===== src/rtl/pipe_pkg.sv =====
// pipe_pkg: shared pipeline definitions for the hazard unit.
//   REG_AW     register-index width (32 architectural registers)
//   hz_stage_t per-stage shadow record: valid, destination rd, writes-rd, is-load
//   HZ_BUBBLE  shadow record of an empty (NOP) stage
package pipe_pkg;

    localparam int REG_AW = 5;

    typedef struct packed {
        logic              valid;
        logic [REG_AW-1:0] rd;
        logic              wen;
        logic              load;
    } hz_stage_t;

    localparam hz_stage_t HZ_BUBBLE = '0;

endpackage


===== src/rtl/hzrd_match.sv =====
// hzrd_match: per-operand dependency check of one ID source register against
// the EX and MEM shadow records.
//   src, use_src, id_valid : ID source index, operand-used flag, ID occupancy
//   ex, mem                : shadow records of the EX and MEM stages
//   frwd_alu               : take operand from the EX ALU result
//   frwd_mem_alu           : take operand from the MEM-stage ALU result
//   frwd_mem               : take operand from memory read data
//   load_use               : producer is a load still in EX (cannot forward)
module hzrd_match import pipe_pkg::*; (
    input  logic [REG_AW-1:0] src,
    input  logic              use_src,
    input  logic              id_valid,
    input  hz_stage_t         ex,
    input  hz_stage_t         mem,
    output logic              frwd_alu,
    output logic              frwd_mem_alu,
    output logic              frwd_mem,
    output logic              load_use
);

    logic src_live;
    logic ex_hit;
    logic mem_hit;

    // x0 is hard-wired zero, so a write to it is never a real dependency.
    assign src_live = id_valid & use_src & (src != '0);
    assign ex_hit   = src_live & ex.valid  & ex.wen  & (ex.rd  == src);
    assign mem_hit  = src_live & mem.valid & mem.wen & (mem.rd == src);

    // The younger producer (EX) shadows MEM; an EX load hit blocks MEM
    // forwarding too, since MEM would hold a stale value.
    assign frwd_alu     = ex_hit & ~ex.load;
    assign load_use     = ex_hit &  ex.load;
    assign frwd_mem     = ~ex_hit & mem_hit &  mem.load;
    assign frwd_mem_alu = ~ex_hit & mem_hit & ~mem.load;

endmodule


===== src/rtl/hzrd.sv =====
// hzrd: hazard detection unit for the 5-stage RV32I pipeline.
// Tracks EX/MEM destination registers in a shadow scoreboard and, for the
// instruction in ID, drives operand forward selects, load-use stall/bubble
// and redirect flush.
//   i_clk, i_rst              clock, async active-high reset
//   i_id_*                    ID-stage instruction decode info
//   i_redirect                taken branch/jump resolved in EX
//   i_mem_busy                data memory not ready (global freeze)
//   o_frwd_*_op1/op2          per-operand forward selects (one-hot or zero)
//   o_stall / o_bubble        hold PC+IF/ID / insert NOP into ID/EX
//   o_flush                   invalidate IF/ID (wrong-path instruction)
// LOAD_USE_CYC is the number of load-use stall cycles, legal range 1..3.
// REG_AW must match pipe_pkg::REG_AW (the shadow record width).
module hzrd #(
    parameter int REG_AW       = 5,
    parameter int LOAD_USE_CYC = 1
) (
    input  logic              i_clk,
    input  logic              i_rst,
    input  logic              i_id_valid,
    input  logic [REG_AW-1:0] i_id_rs1,
    input  logic [REG_AW-1:0] i_id_rs2,
    input  logic              i_id_use_rs1,
    input  logic              i_id_use_rs2,
    input  logic [REG_AW-1:0] i_id_rd,
    input  logic              i_id_wen,
    input  logic              i_id_load,
    input  logic              i_redirect,
    input  logic              i_mem_busy,
    output logic              o_frwd_alu_op1,
    output logic              o_frwd_mem_alu_op1,
    output logic              o_frwd_mem_op1,
    output logic              o_frwd_alu_op2,
    output logic              o_frwd_mem_alu_op2,
    output logic              o_frwd_mem_op2,
    output logic              o_stall,
    output logic              o_bubble,
    output logic              o_flush
);

    localparam int               LUC_W    = $clog2(LOAD_USE_CYC + 1);
    localparam logic [LUC_W-1:0] LUC_INIT = LUC_W'(LOAD_USE_CYC - 1);

    pipe_pkg::hz_stage_t ex_q;
    pipe_pkg::hz_stage_t mem_q;
    pipe_pkg::hz_stage_t id_info;
    logic [LUC_W-1:0]    luc_q;
    logic                live_q;   // low in reset and the first cycle after release

    logic f1_alu, f1_mem_alu, f1_mem, lu1;
    logic f2_alu, f2_mem_alu, f2_mem, lu2;
    logic lu_raw, luc_busy, hold_c;
    logic stall_c, bubble_c, flush_c;

    assign id_info = '{valid: 1'b1, rd: i_id_rd, wen: i_id_wen, load: i_id_load};

    hzrd_match u_match_rs1 (
        .src          (i_id_rs1),
        .use_src      (i_id_use_rs1),
        .id_valid     (i_id_valid),
        .ex           (ex_q),
        .mem          (mem_q),
        .frwd_alu     (f1_alu),
        .frwd_mem_alu (f1_mem_alu),
        .frwd_mem     (f1_mem),
        .load_use     (lu1)
    );

    hzrd_match u_match_rs2 (
        .src          (i_id_rs2),
        .use_src      (i_id_use_rs2),
        .id_valid     (i_id_valid),
        .ex           (ex_q),
        .mem          (mem_q),
        .frwd_alu     (f2_alu),
        .frwd_mem_alu (f2_mem_alu),
        .frwd_mem     (f2_mem),
        .load_use     (lu2)
    );

    assign lu_raw   = lu1 | lu2;
    assign luc_busy = (luc_q != '0);
    assign hold_c   = lu_raw | luc_busy;

    // Freeze beats redirect; redirect beats a load-use hold so the PC can
    // take the branch target.
    always_comb begin
        stall_c  = 1'b0;
        bubble_c = 1'b0;
        flush_c  = 1'b0;
        if (i_mem_busy) begin
            stall_c = 1'b1;
        end else if (i_redirect) begin
            bubble_c = 1'b1;
            flush_c  = 1'b1;
        end else begin
            stall_c  = hold_c;
            bubble_c = hold_c;
        end
    end

    always_ff @(posedge i_clk or posedge i_rst) begin
        if (i_rst) begin
            ex_q   <= pipe_pkg::HZ_BUBBLE;
            mem_q  <= pipe_pkg::HZ_BUBBLE;
            luc_q  <= '0;
            live_q <= 1'b0;
        end else begin
            live_q <= 1'b1;
            if (!i_mem_busy) begin
                mem_q <= ex_q;
                if (bubble_c || !i_id_valid) begin
                    ex_q <= pipe_pkg::HZ_BUBBLE;
                end else begin
                    ex_q <= id_info;
                end
                if (i_redirect) begin
                    luc_q <= '0;
                end else if (luc_busy) begin
                    luc_q <= luc_q - LUC_W'(1);
                end else if (lu_raw) begin
                    luc_q <= LUC_INIT;
                end
            end
        end
    end

    // Extra load-use cycles leave the load in WB; the register file then
    // supplies the operand, so forwarding is suppressed while counting.
    assign o_frwd_alu_op1     = live_q & ~luc_busy & f1_alu;
    assign o_frwd_mem_alu_op1 = live_q & ~luc_busy & f1_mem_alu;
    assign o_frwd_mem_op1     = live_q & ~luc_busy & f1_mem;
    assign o_frwd_alu_op2     = live_q & ~luc_busy & f2_alu;
    assign o_frwd_mem_alu_op2 = live_q & ~luc_busy & f2_mem_alu;
    assign o_frwd_mem_op2     = live_q & ~luc_busy & f2_mem;
    assign o_stall            = live_q & stall_c;
    assign o_bubble           = live_q & bubble_c;
    assign o_flush            = live_q & flush_c;

endmodule


===== config.mk =====
export PLATFORM = ihp-sg13g2
export DESIGN_NAME = hzrd
export DESIGN_NICKNAME = d
export VERILOG_FILES = /design/src/rtl/pipe_pkg.sv /design/src/rtl/hzrd_match.sv /design/src/rtl/hzrd.sv
export SDC_FILE = /design/constraint.sdc
export NUM_CORES = 1
export LEC_CHECK = 0
export BUFFER_PORTS_ARGS = -buffer_cell sg13g2_buf_2
export CORE_AREA = 18 18 81 84
export DETAILED_ROUTE_END_ITERATION = 12
export DIE_AREA = 0 0 99 102
export PLACE_DENSITY = 0.78
export SYNTH_ARGS = -nofsm -noshare
export SYNTH_HDL_FRONTEND = slang
export SYNTH_HIERARCHICAL = 1
export SYNTH_SLANG_ARGS = --single-unit

===== constraint.sdc =====
create_clock -name i_clk -period 2 [get_ports i_clk]
set_input_delay 0.5 -clock i_clk [delete_from_list [all_inputs] [get_ports i_clk]]
set_output_delay 0.5 -clock i_clk [all_outputs]
set_load 0.02 [all_outputs]

==> results_dict.tcl, run 1 <==
set metrics [dict create \
    status "finished clean" \
    vias 905 \
    dieWidth_microns 99 \
    ir_worst_vdd_mv 4.38 \
    worstSkewPairLatency_ps 180 \
    rrSetupSlack_ps 700 \
    drv_fanout 0 \
    vias_per_cell 5.62 \
    finalHoldViolCount 0 \
    layout_min_cycle_time_ps 1960 \
    fin_skew_ps 5.66 \
    cts.clk_slew.worst_paths_ps 50 \
    cp-end-kind "output port" \
    wl_per_cell_microns 22.6 \
    place_hpwl_mm 3.12 \
    drive_above_1_share 0.255 \
    synth_nets 141 \
    p_leak_uw 0.119 \
    power.total_uw 712 \
    yosysMostFrequentCell "xnor2_1" \
    die_y_microns 102 \
    io_buffers 32 \
    syn_to_final_growth_pct 18.5 \
    synthFlopType "dfrbpq_1" \
    grt_pass1_wl_mm 5.73 \
    grt.overflow.total 0 \
    post-route-util 0.569 \
    ys_types 21 \
    avgSynthCellArea_sq_um 16.5 \
    route.metal3.wl_mm 1.36 \
    cts_tree "done" \
    synth_area_sq_mm 0.00193 \
    place_congestion 0.470 \
    clockBufferDepth 2 \
    numCtsBuffers 5 \
    nets 184 \
    crit_fanout 4 \
    coreArea_sq_mm 0.00401 \
    period_share 0.978 \
    p_per_area_mw_per_mm2 312 \
    rsz0062_at_grt "false" \
    cts.sinks 17 \
    dieArea_sq_mm 0.0101 \
    track_usage 0.0530 \
    yosysWarningCount 5 \
    setup_tns_ps 0 \
    cts_resized 0 \
    place_area_sq_mm 0.00222 \
    wl_metal2_mm 2.16 \
    synth-seq-cells 17 \
    grt_max_degree 9 \
    cap_violations 0 \
    drtIter0Drc 64 \
    root_buffer "buf_2" \
    htreeDepth 2 \
    yosysSeqAreaShare 0.433 \
    max_freq_ghz 0.511 \
    ant_nets 0 \
    grt_pass1_vias 935 \
    design_area_sq_mm 0.00228 \
    wl_metal4_microns 128 \
    syn_inst 117 \
    setup.worst_path.class "in -> out" \
    slew_headroom 0.914 \
    cts_setup_buffers 0 \
    synth_common_cells "xnor2_1 (20), dfrbpq_1 (17), inv_1 (13), o21ai_1 (12), and2_1 (10)" \
    synth_top_cell_by_area "dfrbpq_1" \
    nWellTaps 0 \
    slew_violations 0 \
    worst_pin_slew_ps 215 \
    synth_top_cell_area_share 0.433 \
    worstPathArrival_ps 1460 \
    instances_no_fill 161 \
    hold_path.class "reg -> reg" \
    grt_antenna_before_repair 0 \
    dp.cells 153 \
    ys_top_cells_by_area "dfrbpq_1 (43%), xnor2_1 (15%), mux2_1 (6.6%)" \
    required_ps 1500 \
    io_pins 33 \
    postCtsHoldBufs 0 \
    cp-start-kind "input pin" \
    wl_mm 3.65 \
    drc 0 \
    row_count 17 \
    setup_viol 0 \
    antennaDiodeCount 0 \
    start_util 0.480 \
    first_pass_iters 4 \
]
-- per-stage QoR --
step                      hold slack, ps  setup slack [ps]
after detailed placement             323              70.7
final                                331              44.7
after floorplan                      289               245
after global placement               312               119
after global routing                 353              22.3
after CTS                            339              70.7
-- where the power goes --
| part | total, uW | switching [uW] | internal (uW) |
|---|---|---|---|
| clock network | 128 | 73.4 | 54.0 |
| registers | 502 | 16.6 | 485 |
| logic | 82.3 | 39.5 | 42.9 |
| total | 712 | 130 | 582 |
-- critical path: stages --
cell and delay, ps:
buf_2 80, or4_1 210, o21ai_1 140, nor3_2 90, nor4_1 180, and2_1 140, buf_2 100
-- cell type report --
cell class | count | area, sq um
fill | 222 | 1730
multi-input combinational | 82 | 960
sequential | 17 | 833
timing repair buffer | 39 | 341
inverter | 14 | 78.0
clock buffer | 5 | 45.4
clock inverter | 3 | 16.3
tie | 1 | 7.26
-- routing by layer --
metal	vias up	GRT usage	part of all wire
Metal1	492	-	-
Metal2	385	0.152	0.59
Metal3	28	0.0687	0.37
Metal4	0	0	0.035
Metal5	-	0	0
-- kinds of logic after synthesis --
logic type,synth area share
buffers and inverters,0.0650
AND/OR/NAND/NOR,0.221
AO/OA/AOI/OAI,0.0613
flip-flops,0.433
XOR/XNOR,0.151
multiplexers,0.0660
other,0.00377
-- layout by cell type (no fill, tap or decap), drive strengths merged, types with 2 or more instances in the layout --
cell	netlist	layout
nand2	8	8
o21ai	12	12
nand4	8	8
buf	3	44
inv	14	17
nand3	3	3
and2	10	10
xnor2	20	20
or4	2	2
nor2b	2	2
nor4	4	4
nor3	4	4
dfrbpq	17	17
mux2	7	7
-- flip-flops by register name, indices dropped and copies added (netlist names) --
signal  flops
ex_q        8
live_q      1
mem_q       8
-- final timing paths --
check	from	to	cells after the start
max in group asynchronous	i_rst	mem_q[4]	3
max	i_id_rs1[2]	o_frwd_mem_alu_op1	7
min	ex_q[1]	ex_q[1]	2
min reg2reg	ex_q[1]	ex_q[1]	2
max reg2reg	ex_q[6]	ex_q[4]	8
min in group asynchronous	i_rst	live_q	2
No activity file was read; power rests on OpenSTA's default activity.
==> run 2: changes to the inputs <==
CORE_AREA = not set   (was 18 18 81 84)
CORE_UTILIZATION = 25   (was not set)
CTS_BUF_LIST = sg13g2_buf_8   (was not set)
DIE_AREA = not set   (was 0 0 99 102)
PLACE_DENSITY = 0.46   (was 0.78)
==> run 2 against run 1 <==
- worst setup slack improved by 4.6 ps
- final cell count grew 1.2%
- die area rose by 49%
- sequential share of layout area decreased by 2.9 points
- sequential cell count did not move
- critical path depth rose by 1
- highest routed layer unchanged
- largest power group unchanged
==> results_dict.tcl, run 2 (same netlist as run 1, synthesis figures left out) <==
set metrics [dict create \
    cap_violations 0 \
    worstSkewPairLatency_ps 140 \
    drv_fanout 0 \
    layout_min_cycle_time_ps 1950 \
    rrSetupSlack_ps 610 \
    min-delay-start "ex_q[7]" \
    io_buffers 32 \
    worst_pin_slew_ps 232 \
    rr_worst_depth 8 \
    cts.clk_slew.worst_paths_ps 30 \
    io_pins 33 \
    grt_pass1_vias 1008 \
    postCtsHoldBufs 0 \
    ir_worst_vdd_mv 4.30 \
    timing.rr.start "ex_q[4]" \
    status "finished clean" \
    vias_per_cell 5.65 \
    syn_to_final_growth_pct 28.8 \
    final_cell_mix "buf_2 (27), xnor2_1 (20), dfrbpq_1 (17)" \
    finalHoldViolCount 0 \
    place_area_sq_mm 0.00222 \
    cts.sinks 17 \
    grt_max_degree 9 \
    drtIter0Drc 48 \
    track_usage 0.0396 \
    antennaDiodeCount 0 \
    cts_tree "done" \
    hold_path_depth 2 \
    min_to "mem_q[7]" \
    crit_start "i_id_rs2[2]" \
    nFillCells 495 \
    route.metal3.wl_mm 1.90 \
    nets 186 \
    fin_skew_ps 1.53 \
    nWellTaps 0 \
    grt_antenna_before_repair 0 \
    grt.overflow.total 0 \
    crit_fanout 4 \
    design_area_sq_mm 0.00248 \
    rsz0062_at_grt "true" \
    dieArea_sq_mm 0.0151 \
    root_buffer "buf_8" \
    coreArea_sq_mm 0.00726 \
    worstPathArrival_ps 1450 \
    top_regs "ex_q (8), mem_q (8), live_q (1)" \
    place_congestion 0.523 \
    wl_per_cell_microns 26.1 \
    setup_viol 0 \
    numCtsBuffers 5 \
    setup.worst_path.class "in -> out" \
    p_per_area_mw_per_mm2 357 \
    drc 0 \
    dieWidth_microns 123 \
    slew_violations 0 \
    htreeDepth 2 \
    first_pass_iters 4 \
    p_leak_uw 0.309 \
    max_freq_ghz 0.513 \
    row_count 22 \
    clockBufferDepth 2 \
    grt_pass1_wl_mm 6.45 \
    wl_metal4_microns 44 \
    place_hpwl_mm 3.46 \
    required_ps 1500 \
    period_share 0.975 \
    cp-end-kind "output port" \
    reg2reg_to "ex_q[0]" \
    wl_metal2_mm 2.30 \
    die_y_microns 123 \
    vias 921 \
    hold_path.class "reg -> reg" \
    slew_headroom 0.907 \
    ant_nets 0 \
    start_util 0.265 \
    layout_commonest_cell "buf_2" \
    wl_mm 4.25 \
    power.total_uw 885 \
    drive_above_1_share 0.276 \
    cp-start-kind "input pin" \
]
run 2: changes by cell type in the layout (fill, tap and decap cells not counted), sizes merged:
cell	before	now
buf	44	46
run 2: where the power goes:
group          internal, uW  switching (uW)
Sequential              488            16.9
Combinational          49.0            42.8
Clock                   188            99.2
run 2: worst max-delay path by stage:
stage / to / slack (ps) / cells after the start
2_1_floorplan: o_stall / 240 / 6
3_3_place_gp: o_frwd_mem_op1 / 40 / 7
3_5_place_dp: o_frwd_mem_op1 / 40 / 7
4_1_cts: o_frwd_mem_op1 / 40 / 7
5_1_grt: o_frwd_mem_alu_op1 / -20 / 7
6_report: o_stall / 50 / 8
run 2: stage by stage:
stage                     instances  utilization  hold slack (ps)  worst slack, ps  setup TNS [ps]
after floorplan                 117            -              289              245               0
after global placement          153        0.305              312             37.8               0
after detailed placement        153        0.305              318             39.8               0
after CTS                       161        0.324              326             38.3               0
after global routing            163        0.341              352            -22.2           -53.3
final                           163        0.341              327             49.3               0
run 2: per-layer routing:
layer	vias to the layer above	share of wire	track usage
Metal1	503	-	-
Metal2	411	0.54	0.0989
Metal3	7	0.45	0.0640
Metal4	0	0.010	0
Metal5	-	0	0
run 2: final cells by class:
| cell class | count | area (sq um) | area share |
|---|---|---|---|
| multi-input cells | 82 | 1000 | 0.403 |
| flip-flops and latches | 17 | 833 | 0.336 |
| repair buffers | 41 | 428 | 0.173 |
| clock buffers | 5 | 118 | 0.0475 |
| inverters | 14 | 78.0 | 0.0315 |
| clock inverters | 3 | 16.3 | 0.00658 |
| tie cells | 1 | 7.26 | 0.00293 |
run 2: what timing repair did:
| item | CTS | global route |
|---|---|---|
| setup buffers | 0 | 2 |
| resized for setup | 0 | 9 |
| setup endpoints to repair | 0 | 6 |
run 2: worst max-delay path, stage by stage:
cell and delay, ps:
buf_8 60, or4_1 210, o21ai_1 170, nor3_2 120, and2_1 110, o21ai_1 100, a21oi_1 70, buf_2 100
==> run 3: changes to the inputs <==
CTS_CLUSTER_SIZE = 5   (was not set)
PLACE_DENSITY = 0.47   (was 0.46)
clock period = 1.6 ns   (was 2 ns; I/O delays follow)
==> run 3 against run 2 <==
- the flow now finishes with violations (setup timing)
- largest power group unchanged
- clock skew is essentially flat
- sequential cell count is the same
- final cell count grew 9.8%
==> results_dict.tcl, run 3 (same netlist as run 1, synthesis figures left out) <==
set metrics [dict create \
    status "finished, violations left" \
    violations "setup timing" \
    drtIter0Drc 28 \
    syn_to_final_growth_pct 45.7 \
    post-route-util 0.386 \
    cts.sinks 17 \
    cp-end-kind "output port" \
    grt_max_degree 9 \
    cap_violations 0 \
    setup_viol 8 \
    nets 202 \
    worst_pin_slew_ps 220 \
    fin_skew_ps 1.56 \
    fin_ws_ps -141 \
    setup_tns_ps -894 \
    cp-start-kind "input pin" \
    worstSkewPairLatency_ps 140 \
    slew_headroom 0.912 \
    ir_worst_vdd_mv 4.44 \
    setup.worst_path.class "in -> out" \
    top_regs "ex_q (8), mem_q (8), live_q (1)" \
    nWellTaps 0 \
    row_count 22 \
    nFillCells 464 \
    path_cells "buf_16 > xnor2_1 > nand4_1 > nor3_2 > and2_1 > o21ai_1 > a21oi_1 > buf_2" \
    area.sequential_sq_um 833 \
    track_usage 0.0416 \
    p_leak_uw 0.298 \
    worstPathBufferInverterCount 2 \
    drv_fanout 0 \
    io_buffers 32 \
    instances_no_fill 179 \
    grt_pass1_vias 1030 \
    clockBufferDepth 2 \
    first_pass_iters 4 \
    grt.overflow.total 0 \
    multi_input_area_sq_mm 0.00101 \
    worstPathArrival_ps 1340 \
    numCtsBuffers 5 \
    start_util 0.265 \
    dieWidth_microns 123 \
    drc 0 \
    layout_min_cycle_time_ps 1740 \
    ant_nets 0 \
    root_buffer "buf_8" \
    dp.cells 167 \
    vias_per_cell 5.39 \
    max_freq_ghz 0.574 \
    die_y_microns 123 \
    final_cell_mix "buf_1 (24), buf_2 (20), xnor2_1 (20)" \
    slew_violations 0 \
    grt_pass1_wl_mm 6.72 \
    coreArea_sq_mm 0.00726 \
    antennaDiodeCount 0 \
    cts_tree "done" \
    crit_fanout 4 \
    grt_antenna_before_repair 0 \
    period_share 1.09 \
    cp_top_family "simple AND/OR/NAND/NOR gates" \
    cpPeakStageDelay_ps 210 \
    place_congestion 0.536 \
    layout_commonest_cell "buf_1" \
    htreeDepth 2 \
    finalHoldViolCount 0 \
    io_pins 33 \
    hold_path.class "reg -> reg" \
    rsz0062_at_grt "true" \
    wl_per_cell_microns 25.1 \
    p_per_area_mw_per_mm2 403 \
    place_hpwl_mm 3.51 \
    power.total_uw 1130 \
    cp_slowest_cell "nor3_2" \
    drive_above_1_share 0.268 \
    required_ps 1200 \
    cts.clk_slew.worst_paths_ps 20 \
    wl_mm 4.49 \
    vias 964 \
    dieArea_sq_mm 0.0151 \
]
run 3: worst paths after layout:
kind / startpoint / to / slack, ps / cells past startpoint
hold reg to reg: ex_q[1] / ex_q[1] / 320 / 2
hold / removal: ex_q[1] / ex_q[1] / 320 / 2
max in group asynchronous: i_rst / mem_q[1] / 710 / 3
setup / recovery: i_id_rs1[3] / o_stall / -140 / 8
min in group asynchronous: i_rst / ex_q[6] / 640 / 2
setup reg to reg: ex_q[5] / ex_q[5] / 240 / 9
run 3: where the power goes:
group / internal (uW) / switching [uW]
Combinational: 82.1 / 55.3
Sequential: 610 / 21.0
Clock: 235 / 127
Total: 928 / 203
run 3: through the flow:
step           hold slack [ps]  cell area, sq um  setup WS (ps)
3_3_place_gp               313              2330           -159
4_1_cts                    326              2700           -105
2_1_floorplan              289              1930           44.6
3_5_place_dp               317              2330           -157
6_report                   325              2810           -141
5_1_grt                    335              2810           -193
run 3: area by class of cell:
type / count / area share
Tie cell: 1 / 0.00259
Timing Repair Buffer: 57 / 0.264
Multi-Input combinational cell: 82 / 0.361
Sequential cell: 17 / 0.297
Inverter: 14 / 0.0278
Clock inverter: 3 / 0.00582
Clock buffer: 5 / 0.0420
run 3: repair_timing:
action	in CTS	in global routing
pin swaps	16	8
setup endpoints to repair	8	8
setup buffers	4	2
resized for setup	15	7
hold buffers	0	0
run 3: routing by layer:
metal / up-vias / global-route usage / share of wire / wire length (microns)
Metal5: - / 0 / 0 / 0
Metal4: 0 / 0 / 0.0022 / 10
Metal3: 4 / 0.0677 / 0.45 / 2020
Metal2: 431 / 0.103 / 0.55 / 2450
Metal1: 529 / - / - / -
run 3: tightest hold or removal path: cells and delay by family (launching register included):
| family | cells | cell delay, ps |
|---|---|---|
| compound gates | 1 | 40 |
| flops | 1 | 200 |
| simple gates | 1 | 50 |
